**src/rtl/interleaver_44bit_tx.sv**
```systemverilog
// Transmit-side 4x11 block interleaver: gathers four codewords, then emits a
// 44-bit frame with out_data[4c+r] = codeword_r[c] over a valid/ready handshake.
module interleaver_44bit_tx (
  input  logic        clk,
  input  logic        rst,
  input  logic [10:0] cw_in,
  input  logic        cw_valid,
  output logic        cw_ready,
  input  logic        flush,
  output logic [43:0] out_data,
  output logic        out_valid,
  input  logic        out_ready
);

  logic [3:0][10:0] buf_q, buf_d;
  logic [1:0]       slot_q, slot_d;
  logic             coll_full_q, coll_full_d;
  logic [43:0]      out_data_q, out_data_d;
  logic             out_valid_q, out_valid_d;

  logic       out_free;
  logic       transfer;
  logic       accept;
  logic [1:0] wr_slot;
  logic [2:0] fill;
  logic       flush_take;

  function automatic logic [43:0] interleave(input logic [3:0][10:0] b);
    logic [43:0] o;
    o = '0;
    for (int r = 0; r < 4; r++)
      for (int c = 0; c < 11; c++)
        o[4*c + r] = b[r][c];
    return o;
  endfunction

  // Handshake terms; cw_ready deliberately looks through to out_ready so the
  // transfer cycle can also accept the first word of the next frame.
  assign out_free = !out_valid_q || out_ready;
  assign transfer = coll_full_q && out_free;
  assign cw_ready = !rst && (!coll_full_q || out_free);
  assign accept   = cw_valid && cw_ready;
  assign wr_slot  = transfer ? 2'd0 : slot_q;

  // Number of slots holding data once this cycle's accept (if any) lands.
  assign fill       = accept ? ({1'b0, wr_slot} + 3'd1) : {1'b0, slot_q};
  assign flush_take = flush && !coll_full_q && (fill != 3'd0) && (fill != 3'd4);

  // NOTE: combinational logic uses blocking assignments and assigns every
  // output a default first, so no path can leave a value held (no latch).
  always_comb begin
    buf_d       = buf_q;
    slot_d      = slot_q;
    coll_full_d = coll_full_q;
    out_data_d  = out_data_q;
    out_valid_d = out_valid_q;

    if (transfer) begin
      out_data_d  = interleave(buf_q);
      out_valid_d = 1'b1;
      coll_full_d = 1'b0;
      slot_d      = 2'd0;
    end else if (out_valid_q && out_ready) begin
      out_valid_d = 1'b0;
    end

    if (accept) begin
      buf_d[wr_slot] = cw_in;
      if (wr_slot == 2'd3) begin
        coll_full_d = 1'b1;
        slot_d      = 2'd0;
      end else begin
        slot_d = wr_slot + 2'd1;
      end
    end

    // Close a partial frame: every slot at or beyond the fill point is padded.
    if (flush_take) begin
      for (int i = 0; i < 4; i++)
        if (3'(i) >= fill) buf_d[i] = '0;
      coll_full_d = 1'b1;
      slot_d      = 2'd0;
    end
  end

  // NOTE: state registers use non-blocking assignments; the collect buffer is
  // reset along with the control state so no pre-reset codeword can ever leak.
  always_ff @(posedge clk) begin
    if (rst) begin
      buf_q       <= '0;
      slot_q      <= 2'd0;
      coll_full_q <= 1'b0;
      out_data_q  <= '0;
      out_valid_q <= 1'b0;
    end else begin
      buf_q       <= buf_d;
      slot_q      <= slot_d;
      coll_full_q <= coll_full_d;
      out_data_q  <= out_data_d;
      out_valid_q <= out_valid_d;
    end
  end

  assign out_data  = out_data_q;
  assign out_valid = out_valid_q;

endmodule

```
**config.mk**
```make
export PLATFORM = ihp-sg13g2
export DESIGN_NAME = interleaver_44bit_tx
export DESIGN_NICKNAME = d
export VERILOG_FILES = /design/src/rtl/interleaver_44bit_tx.sv
export SDC_FILE = /design/constraint.sdc
export NUM_CORES = 1
export LEC_CHECK = 0
export BUFFER_PORTS_ARGS = -buffer_cell sg13g2_buf_2
export CORE_ASPECT_RATIO = 1.1
export CORE_MARGIN = 20
export CORE_UTILIZATION = 50
export DETAILED_ROUTE_END_ITERATION = 12
export PLACE_DENSITY = 0.83
export SYNTH_ARGS = -nofsm -noshare
export SYNTH_HDL_FRONTEND = slang
export SYNTH_SLANG_ARGS = --single-unit
```
**constraint.sdc**
```tcl
create_clock -name clk -period 1.25 [get_ports clk]
set_input_delay 0.0625 -clock clk [delete_from_list [all_inputs] [get_ports clk]]
set_output_delay 0.0625 -clock clk [all_outputs]
set_load 0.1 [all_outputs]
```
# After elaboration in Yosys (flattened, before gate mapping)
# Index checks and enable logic that the tools add are counted.
[classes]
n_addsub = 2
n_mul = 0
div_mod_pow = 0
n_lt_le_gt_ge = 6
eq_ne = 2
n_shift = 0
muxes = 19
bitwise = 0
reduce_logical = 16
[ops]
columns = ["cell", "n"]
rows = [
  ["2-to-1 mux 44 bit", 2],
  ["2-to-1 mux 11 bit", 5],
  ["bitwise mux 44 bit", 1],
  ["demux 11 bit (select 2 bit)", 1],
  ["logical AND 1 bit", 8],
  ["greater-or-equal comparator 1 x 3 -> 1 bit, first input constant", 2],
  ["greater-or-equal comparator 2 x 3 -> 1 bit, first input constant", 2],
  ["2-to-1 mux 1 bit", 6],
  ["2-to-1 mux 2 bit", 3],
  ["adder 2 x 1 -> 3 bit, second input constant", 1],
  ["logical NOT 1 bit", 3],
  ["less-than comparator 2 x 3 -> 1 bit, second input constant", 1],
  ["2-to-1 mux 3 bit", 1],
  ["inequality test 3 bit, second input constant", 1],
  ["nonzero test 3 bit", 1],
  ["adder 2 x 1 -> 2 bit, second input constant", 1],
  ["equality test 2 bit, second input constant", 1],
  ["greater-or-equal comparator 2 x 1 -> 1 bit, second input constant", 1],
  ["logical OR 1 bit", 2],
  ["nonzero test 2 bit", 1],
  ["OR reduction 2 bit", 1],
]
[totals]
reg_bits = 92
latchBits = 0
mem_bits_rw = 0
romBits = 0
input_bits = 16
output_inout_bits = 46
word_cells = 53
memories = 0

# Depth between registers and ports, before layout
# Gate-level depths: netlist of the first run.
[logic_depth]
depth_word = 12
ltp_mapped = 6
ltp_nobuf = 4

# Worst setup path before layout of the first run
# OpenSTA, ideal clock, no wires.
[synth_path]
path_kind = "register to register"
start = "register out_valid_q, in the netlist out_valid"
end = "register buf_q[10] (netlist bit)"
setup_time_ps = 117
t_arrival_ps = 1169
t_required_ps = 1133
setup_slack_ps = -37
path_stages_with_launch = 7
n_path_buf = 2
period_less_slack_ps = 1287
cell_sequence = "dfrbpq_1 > nand2b_1 > nand2_1 > buf_2 > a21oi_1 > buf_4 > mux2_1"
[synth_between]
elab_chain_cells = 12
word_cells_on_any_way = 23
cone_classes = "add/sub: 1; order compare: 3; eq/ne: 1; mux: 8; reduce/logical: 10"
[synth_rtl]
columns = ["element", "line", "source"]
rows = [
  ["start: declaration", "19", "logic out_valid_q, out_valid_d;"],
  ["start signal: assignment", "100", "out_valid_q <= out_valid_d;"],
  ["logical NOT 1 bit *", "39", "assign out_free = !out_valid_q || out_ready;"],
  ["logical OR 1 bit *", "39", ""],
  ["logical AND 1 bit", "40", "assign transfer = coll_full_q && out_free;"],
  ["2-to-1 mux 2 bit", "43", "assign wr_slot = transfer ? 2'd0 : slot_q;"],
  ["less-than comparator 2 x 3 -> 1 bit (implied by the code) / greater-or-equal comparator 2 x 1 -> 1 bit (equally long branches)", "68", "buf_d[wr_slot] = cw_in;"],
  ["logical AND 1 bit (implied by the code)", "68", ""],
  ["2-to-1 mux 11 bit (implied by the code)", "68", ""],
  ["demux 11 bit (select 2 bit)", "68", ""],
  ["bitwise mux 44 bit", "68", ""],
  ["2-to-1 mux 44 bit", "67", "if (accept) begin"],
  ["2-to-1 mux 11 bit", "80", "if (3'(i) >= fill) buf_d[i] = '0;"],
  ["2-to-1 mux 44 bit *", "78", "if (flush_take) begin"],
  ["end signal: assignment", "96", "buf_q <= buf_d;"],
  ["end: declaration", "15", "logic [3:0][10:0] buf_q, buf_d;"],
]
# Every way passes the cells marked *; elsewhere a longest branch is shown, timed or not.
# A chain may end at the register's enable or synchronous reset.

# Worst setup path after layout of the first run
[layout_path]
start = "register slot_q[0]"
end = "register buf_q[18] (netlist bit)"
[layout_between]
elab_chain_cells = 9
word_cells_on_any_way = 17
cone_classes = "add/sub: 1; order compare: 3; eq/ne: 1; mux: 8; reduce/logical: 4"
[layout_rtl]
columns = ["element", "line", "source"]
rows = [
  ["start: declaration", "16", "logic [1:0] slot_q, slot_d;"],
  ["start signal: assignment", "97", "slot_q <= slot_d;"],
  ["2-to-1 mux 2 bit", "43", ""],
  ["less-than comparator 2 x 3 -> 1 bit (implied by the code) / greater-or-equal comparator 2 x 1 -> 1 bit (equally long branches)", "68", ""],
  ["logical AND 1 bit (implied by the code)", "68", ""],
  ["2-to-1 mux 11 bit (implied by the code)", "68", ""],
  ["demux 11 bit (select 2 bit)", "68", ""],
  ["bitwise mux 44 bit", "68", ""],
  ["2-to-1 mux 44 bit", "67", ""],
  ["2-to-1 mux 11 bit", "80", ""],
  ["2-to-1 mux 44 bit *", "78", ""],
]
# Marked as above.

==> key figures, run 1 <==
Global route
  • Largest net degree at the start of global routing: 17
  • Global-route wire length before repair: 21.3 mm
  • Global Route Usage Sum: 0.0725
  • Vias in the first global route: 3215
  • Initial antenna violation count: 0
  • Gr ovfl total: 0

Setup path
  • CP Buf/Inv Count: 2
  • Arr. time, crit path: 1.39 ns
  • Crit end category: register
  • Req. time, crit path: about 1.5 ns
  • Worst-path fanout max: 7
  • Crit path max-delay family: buffers and inverters
  • Crit path kind: register to register
  • Slowest CP cell: dfrbpq_1
  • CP peak stage delay: 0.26 ns
  • CP Launch Type: register
  • Critical path cell sequence: inv_1, nor4_2, buf_1, mux2_1, and2_1
  • R2R setup slack: 0.08 ns

STA
  • Setup WS post-layout: around 0.08 ns
  • Skew final: roughly 0.0084 ns
  • Worst hold margin: 0.0194 ns
  • Max frequency: approximately 850 MHz
  • Worst relative slew slack: 0.907
  • Final setup violation count: 0
  • Setup TNS: 0 ns
  • Min Tclk post-route: between 1 and 1.5 ns
  • Worst slew pin tran: ~0.23 ns
  • Final hold vios: 0
  • Max-fanout violation count: 1
  • Final cycle utilization of the critical path: 0.938
  • RSZ-0062 raised after global routing: false
  • Max-slew violations: 0

Routing
  • WL final: 13.4 mm
  • Initial DRC count: 120
  • Post-route ant nets: 0
  • Mean routed wirelength per cell: 22.8 um
  • Drt first pass iters: 5
  • Via count: 3054
  • Vias per Instance: around 5.2
  • Drt drc: 0

Outcome
  • Failing checks: fanout limit
  • Status: complete, but fails checks

Floorplanning
  • Core Region: 14400 um^2
  • TAP cells: 0
  • Die X: about 160 um
  • Area of the die: approximately 26000 um^2
  • Rows: 33
  • Ports: 62
  • Die Span Y: 167 um
  • Starting Density: 0.512

Final layout
  • Commonest non-fill, non-tap cell in the layout: tiehi
  • Synth-to-Final Area Change: 27.0%
  • Most frequent cells in the layout: tiehi, nand2_1, dfrbpq_1
  • Ant. Diodes: 0
  • Post-layout util: 0.650
  • Filler cells: 704
  • Nets: between 500 and 600
  • Share of post-route cells with drive strength above 1: 0.160
  • FF/Latch Area: 4510 um^2
  • Multi-input logic area: 2600 um^2

Clock tree
  • CTS tree: done
  • Number of CTS-inserted buffers: 17
  • Worst-skew pair later-pin latency: 0.34 ns
  • CTS Sinks: between 90 and 100
  • Root Buffer: buf_4
  • Post-CTS Setup Repair Bufs: 0
  • CTS clock-pin slew for the worst setup and hold paths: 0.04 ns
  • CTS max path bufs: 2
  • H-tree Lvls: 4

Yosys
  • Sequential fraction of the synthesis area: 0.610
  • Warnings from Yosys: 1
  • Post-Synthesis Cells: 375
  • Count of different cell masters after synthesis: 22
  • Synth area leaders: dfrbpq_1, mux2_1, nand2_1, a21oi_1, and2_1
  • Syn Area/Cell: ~20 um^2
  • Synth top area share: 0.610
  • Netlist Area Pre-Place: 7390 um^2
  • Cell accounting for the most synthesized area: dfrbpq_1
  • Yosys reg bits: between 90 and 100

Pwr
  • Power density cells: 662 nW/um^2
  • Worst vdd ir: 0.00701 V
  • Pleak: 0.368 uW

Placement
  • Port buffer count: 61
  • GP Congestion: 0.474
  • Pre-CTS setup slack: about 0.072 ns
  • Detailed placer's ending HPWL: about 11 mm

Min path
  • Worst min path class: input pin to register

Run
  • Total of max-cap violations: 0
-- report_power, final --
part,switching [uW],total (uW),internal [uW]
Sequential,19.9,4060,4040
Clock,758,1830,1070
Combinational,201,327,126
-- final cells by class --
type | count | share of cell area
Clock buffer | 28 | 0.0503
Clock inverter | 4 | 0.00232
Inverter | 3 | 0.00174
Multi-Input combinational cell | 254 | 0.277
Sequential cell | 92 | 0.480
Tie cell | 92 | 0.0711
Timing Repair Buffer | 114 | 0.117
-- timing repair --
action | in CTS | in global routing
resized for setup | 0 | 4
endpoints found under the hold margin | 12 | 0
hold buffers | 12 | 0
endpoints found under the setup margin | 0 | 12
-- cells in the mapped netlist --
cell,n
dfrbpq_1,92
nand2_1,91
a21oi_1,50
mux2_1,44
and2_1,35
nor2b_1,19
buf_1,14
buf_2,6
nand3_1,4
buf_8,3
inv_1,3
nor4_2,3
buf_4,2
a22oi_1,1
nand2b_1,1
nand2b_2,1
nand3b_1,1
o21ai_1,1
or3_1,1
tiehi,1
xnor2_1,1
xor2_1,1
-- metrics by stage --
| step | std cells | cell area [um^2] | total power [uW] |
|---|---|---|---|
| floorplan | 466 | 8050 | 4300 |
| global placement | 541 | 8670 | 4380 |
| detailed placement | 543 | 8680 | 4400 |
| CTS | 587 | 9370 | 6230 |
| global route | 587 | 9390 | 6380 |
| finish | 587 | 9390 | 6220 |
-- per-layer routing --
metal	track usage	routed length [um]	vias up
Metal1	-	-	1630
Metal2	0.201	7940	1363
Metal3	0.0993	5110	59
Metal4	0.000694	334	2
Metal5	0	4	-
-- worst reg2reg max path, stage delays in order, from the launching register on --
cell,delay (ns)
dfrbpq_1,0.26
inv_1,0.13
nor4_2,0.17
buf_1,0.20
mux2_1,0.21
and2_1,0.09
-- state kept, by name (all words and copies together), names as in the netlist --
name / cells
slot_q: 2
out_valid: 1
buf_q: 44
coll_full_q: 1
out_data: 44
-- kinds of logic after synthesis --
family                    synth area share
other                             0.000982
and+or+nand+nor                      0.176
muxes                                0.108
buffers and inverters               0.0368
xor gates and xnor gates           0.00393
DFF                                  0.610
AOI/OAI and AO/OA                   0.0641
-- final timing paths --
check	startpoint	end	depth (start not counted)
hold reg to reg	out_data[25]	out_data[25]	2
hold / removal	rst	slot_q[1]	3
setup reg to reg	slot_q[0]	buf_q[18]	5
setup / recovery	slot_q[0]	buf_q[18]	5
Note: power is estimated with default switching activity, not from simulation.
==> run 2: changes to the inputs <==
--- a/config.mk
+++ b/config.mk
@@ -5,6 +5,7 @@
 export SDC_FILE = /design/constraint.sdc
 export NUM_CORES = 1
 export LEC_CHECK = 0
+export ABC_AREA = 1
 export BUFFER_PORTS_ARGS = -buffer_cell sg13g2_buf_2
 export CORE_ASPECT_RATIO = 1.1
 export CORE_MARGIN = 20
==> constraint.sdc (replaced) <==
create_clock -name clk -period 1.25 [get_ports clk]
set_input_delay 0.0625 -clock clk [delete_from_list [all_inputs] [get_ports clk]]
set_output_delay 0.0625 -clock clk [all_outputs]
set_load 0.05 [all_outputs]
==> key figures, run 2 <==
Outcome
  • Status: complete, but fails checks
  • Failing checks: fanout limit

Setup path
  • Crit path kind: input pin to register
  • Req. time, crit path: approximately 1.5 ns
  • Slowest CP cell: dlygate4sd3_1
  • CP peak stage delay: 0.36 ns
  • Critical path cell sequence: dlygate4sd3_1, buf_2, inv_1, nand3_1, nand3_1, buf_1, nand3_1, nand2_1, buf_1, nand2_2, buf_1, a21oi_1
  • Crit path max-delay family: buffers and inverters
  • CP Buf/Inv Count: 6
  • Crit end category: register
  • Setup crit start: out_ready
  • FF-to-FF End: buf_q[17]
  • R2R setup slack: 0.06 ns
  • Worst reg2reg startpoint: coll_full_q
  • CP Launch Type: input pin
  • Worst-path fanout max: 4
  • Worst R2R Path Depth: 8
  • Arr. time, crit path: 1.42 ns

Final layout
  • Ant. Diodes: 0
  • Final instance area: 9710 um^2
  • Most frequent cells in the layout: tiehi, dfrbpq_1, buf_2
  • Synth-to-Final Area Change: 29.5%
  • Commonest non-fill, non-tap cell in the layout: tiehi
  • Nets: 691
  • Share of post-route cells with drive strength above 1: 0.191

STA
  • Final setup violation count: 0
  • Setup WS post-layout: 0.0342 ns
  • Skew final: 0.00680 ns
  • Max frequency: 823 MHz
  • Final hold vios: 0
  • Max-fanout violation count: 1
  • Final cycle utilization of the critical path: 0.973
  • Worst relative slew slack: 0.907
  • RSZ-0062 raised after global routing: true
  • Worst slew pin tran: roughly 0.23 ns
  • Worst hold margin: ~0.077 ns
  • Max-slew violations: 0
  • Min Tclk post-route: 1.22 ns

Yosys
  • Top-count cell post-synth: dfrbpq_1
  • Cell accounting for the most synthesized area: dfrbpq_1
  • Count of different cell masters after synthesis: 20
  • Post-synth top flop: dfrbpq_1
  • Synth area leaders: dfrbpq_1, a21oi_1, o21ai_1, nor2_1, inv_1
  • Syn Area/Cell: 16.5 um^2
  • Netlist Area Pre-Place: 7500 um^2
  • Sequential fraction of the synthesis area: 0.601
  • Synth cell count leaders: dfrbpq_1, a21oi_1, o21ai_1
  • Synth top area share: 0.601
  • Warnings from Yosys: 1
  • Post-Synthesis Cells: 454
  • Yosys reg bits: 92

Pwr
  • Pleak: 0.350 uW
  • Worst vdd ir: ~0.0066 V
  • Overall power: 6410 uW
  • Power density cells: 660 nW/um^2

Min path
  • Worst hold path depth: 3
  • Hold Crit Endpoint: buf_q[4]
  • Worst min path class: input pin to register
  • Hold Crit Start: rst

Routing
  • Vias per Instance: 5.22
  • Metal3 WL: 6.13 mm
  • Via count: approximately 3500
  • Initial DRC count: 195
  • Routed wl Metal4: 638 um
  • WL Metal2: around 8.1 mm
  • WL final: around 15 mm
  • Mean routed wirelength per cell: between 20 and 25 um
  • Drt drc: 0
  • Post-route ant nets: 0
  • Drt first pass iters: 4

Global route
  • Initial antenna violation count: 0
  • Gr ovfl total: 0
  • Global Route Usage Sum: 0.0778
  • Largest net degree at the start of global routing: 17
  • Global-route wire length before repair: 23.3 mm
  • Vias in the first global route: ~3600

Run
  • Total of max-cap violations: 0

Clock tree
  • CTS tree: done
  • CTS clock-pin slew for the worst setup and hold paths: approximately 0.03 ns
  • CTS max path bufs: 2
  • CTS Sinks: 92
  • H-tree Lvls: 4
  • Worst-skew pair later-pin latency: 0.34 ns
  • Root Buffer: buf_4
  • Number of CTS-inserted buffers: 17

Floorplanning
  • Core Region: between 10000 and 15000 um^2
  • Die X: 157 um
  • TAP cells: 0
  • Ports: 62
  • Rows: 33
  • Die Span Y: 168 um
  • Area of the die: 26400 um^2
  • Starting Density: 0.517

Placement
  • Port buffer count: 61
  • Detailed placer's ending HPWL: approximately 12 mm
  • GP Congestion: between 0.5 and 0.6
  • Pre-CTS setup slack: -0.118 ns
  • Cell Area, Placed: around 9000 um^2
run 2: changes by cell type after synthesis, moves of 18 or more:
cell / delta
and2_1: -35
nor2b_1: -18
nand2_1: -61
nor2_1: +51
o21ai_1: +66
a21oi_1: +21
nand3_1: +21
mux2_1: -44
inv_1: +61
run 2: routing by layer:
layer	global-route usage	vias up	share of wire
Metal4	0.00258	2	0.043
Metal1	-	1910	-
Metal3	0.117	86	0.41
Metal5	0	-	0.0015
Metal2	0.200	1533	0.54
run 2: cells by family (layout without fill, tap and decap cells):
family,after synthesis,count (layout),share of synthesized area
and+or+nand+nor,125,125,0.144
DFF,92,92,0.601
other,1,92,0.000968
buffers and inverters,98,230,0.0874
AOI/OAI and AO/OA,138,138,0.167
run 2: timing repair:
item                       4_1_cts  5_1_grt
hold endpoints to repair        34        0
resized for setup                3       29
setup buffers                    2        9
pin swaps                        1       11
setup endpoints to repair       43       63
hold buffers                    12        0
run 2: final cells by class:
| cell class | count | area (um^2) |
|---|---|---|
| clock inverter | 4 | 21.8 |
| sequential | 92 | 4510 |
| fill | 732 | 4780 |
| tie | 92 | 668 |
| timing repair buffer | 144 | 1390 |
| inverter | 65 | 361 |
| multi-input combinational | 263 | 2360 |
| clock buffer | 17 | 392 |
run 2: power by group:
group | switching, uW | internal [uW]
clock | 718 | 974
sequential | 40.7 | 4130
combinational | 372 | 175
total | 1130 | 5280
run 2: tightest hold or removal path, stage by stage:
cell	delay (ns)
buf_2	0.08
buf_1	0.16
nor3_2	0.07
run 2: through the flow:
step,utilization,setup TNS [ns],cells
detailed placement,0.613,-1.24,633
floorplan,-,0,545
global placement,0.613,-0.126,633
CTS,0.657,0,668
finish,0.670,0,677
global route,0.670,-0.829,677
run 2: how the worst max path moves through the flow:
stage	end	slack, ns	cells after the start
floorplan	buf_q[10]	0.10	8
global placement	buf_q[21]	-0.02	7
detailed placement	buf_q[20]	-0.12	7
CTS	out_data[6]	0.0001	7
global route	buf_q[17]	-0.05	8
finish	buf_q[38]	0.03	12
==> run 3: changes to the inputs <==
--- a/config.mk
+++ b/config.mk
@@ -12,6 +12,7 @@
 export CORE_UTILIZATION = 50
 export DETAILED_ROUTE_END_ITERATION = 12
 export PLACE_DENSITY = 0.83
+export RECOVER_POWER = 25
 export SYNTH_ARGS = -nofsm -noshare
 export SYNTH_HDL_FRONTEND = slang
 export SYNTH_SLANG_ARGS = --single-unit
==> key figures, run 3 (synthesis gave the netlist of run 2 again) <==
Setup path
  • CP Buf/Inv Count: 6
  • Crit end category: register
  • CP Launch Type: input pin
  • Levels on crit path: 12
  • Crit path max-delay family: buffers and inverters
  • Worst R2R Path Depth: 8
  • Worst-path fanout max: 4
  • Crit path kind: input pin to register
  • CP peak stage delay: around 0.36 ns
  • Critical path cell sequence: dlygate4sd3_1, buf_2, inv_1, nand3_1, nand3_1, buf_1, nand3_1, nand2_1, buf_1, nand2_2, buf_1, a21oi_1
  • Arr. time, crit path: approximately 1.4 ns
  • Slowest CP cell: dlygate4sd3_1
  • Req. time, crit path: 1.46 ns

Routing
  • Mean routed wirelength per cell: 22.0 um
  • Via count: 3531
  • Drt drc: 0
  • WL final: about 15 mm
  • Post-route ant nets: 0
  • Initial DRC count: between 150 and 200
  • Vias per Instance: 5.22
  • Drt first pass iters: 4

Clock tree
  • H-tree Lvls: 4
  • Number of CTS-inserted buffers: 17
  • Root Buffer: buf_4
  • CTS max path bufs: 2
  • CTS clock-pin slew for the worst setup and hold paths: 0.03 ns
  • CTS tree: done
  • Worst-skew pair later-pin latency: 0.34 ns
  • CTS Sinks: 92

Global route
  • Largest net degree at the start of global routing: 17
  • Global-route wire length before repair: ~23 mm
  • Global Route Usage Sum: 0.0778
  • Initial antenna violation count: 0
  • Gr ovfl total: 0
  • Vias in the first global route: 3645

STA
  • Max frequency: 823 MHz
  • Min Tclk post-route: 1.22 ns
  • Max-fanout violation count: 1
  • Worst slew pin tran: 0.233 ns
  • Skew final: 0.00680 ns
  • Final setup violation count: 0
  • Worst relative slew slack: 0.907
  • RSZ-0062 raised after global routing: true
  • Max-slew violations: 0
  • Final cycle utilization of the critical path: 0.973
  • Setup TNS: 0 ns
  • Final hold vios: 0
  • Setup WS post-layout: 0.0342 ns

Min path
  • Worst hold path depth: 6
  • Worst min path class: input pin to register

Final layout
  • Ant. Diodes: 0
  • Nets: 691
  • Share of post-route cells with drive strength above 1: 0.189
  • Filler cells: 733
  • Post-layout util: 0.670
  • Synth-to-Final Area Change: 29.5%
  • Commonest non-fill, non-tap cell in the layout: tiehi
  • Most frequent cells in the layout: tiehi, dfrbpq_1, buf_2
  • Final instance area: roughly 9700 um^2

Floorplanning
  • Rows: 33
  • Ports: 62
  • TAP cells: 0
  • Die X: approximately 160 um
  • Area of the die: roughly 26000 um^2
  • Starting Density: 0.517
  • Die Span Y: 168 um
  • Core Region: 14500 um^2

Pwr
  • Worst vdd ir: ~0.0066 V
  • Overall power: 6410 uW
  • Pleak: 0.350 uW
  • Power density cells: 660 nW/um^2

Placement
  • GP Congestion: 0.509
  • Port buffer count: a little over 60
  • Detailed placer's ending HPWL: 11.7 mm
  • Pre-CTS setup slack: -0.118 ns
  • Cell Area, Placed: between 8000 and 9000 um^2

Outcome
  • Status: complete, but fails checks
  • Failing checks: fanout limit

Run
  • Total of max-cap violations: 0
==> run 3: path summary, 6_finish.rpt <==
kind / from / endpoint / slack, ns
max: out_ready / buf_q[38] / 0.03
min: cw_valid / slot_q[1] / 0.12
max reg2reg: coll_full_q / buf_q[17] / 0.06
min reg2reg: buf_q[25] / out_data[14] / 0.29
==> run 3: tightest hold or removal path: cells and delay by family <==
kind / cells / cell delay [ns]
buffers and inverters: 2 / 0.17
and+or+nand+nor: 3 / 0.13
AOI/OAI and AO/OA: 1 / 0.05
==> run 3: repair_timing <==
action	in CTS	in global routing
hold buffers	12	0
pin swaps	1	11
hold endpoints to repair	34	0
endpoints found under the setup margin	43	63
setup buffers	2	9
resized for setup	3	29
==> run 3: area by class of cell <==
type,count,area [um^2],share of cell area
inverter,65,361,0.0372
multi-input combinational,263,2360,0.243
tie,92,668,0.0688
sequential,92,4510,0.465
clock buffer,17,392,0.0404
timing repair buffer,144,1390,0.143
clock inverter,4,21.8,0.00224
==> run 3: stage by stage <==
| stage | hold slack (ns) | std cells |
|---|---|---|
| global placement | 0.276 | 633 |
| CTS | 0.0629 | 668 |
| detailed placement | 0.278 | 633 |
| finish | 0.117 | 677 |
| global route | 0.110 | 677 |
| floorplan | 0.173 | 545 |
==> run 3: per-layer routing <==
metal,GRT usage,vias up,routed length [um]
Metal2,0.200,1533,8090
Metal5,0,-,22
Metal1,-,1910,-
Metal3,0.117,86,6130
Metal4,0.00258,2,638
==> run 3: power by group <==
part	switching [uW]	total, uW	internal (uW)
clock	718	1690	974
combinational	372	546	175
sequential	40.7	4170	4130
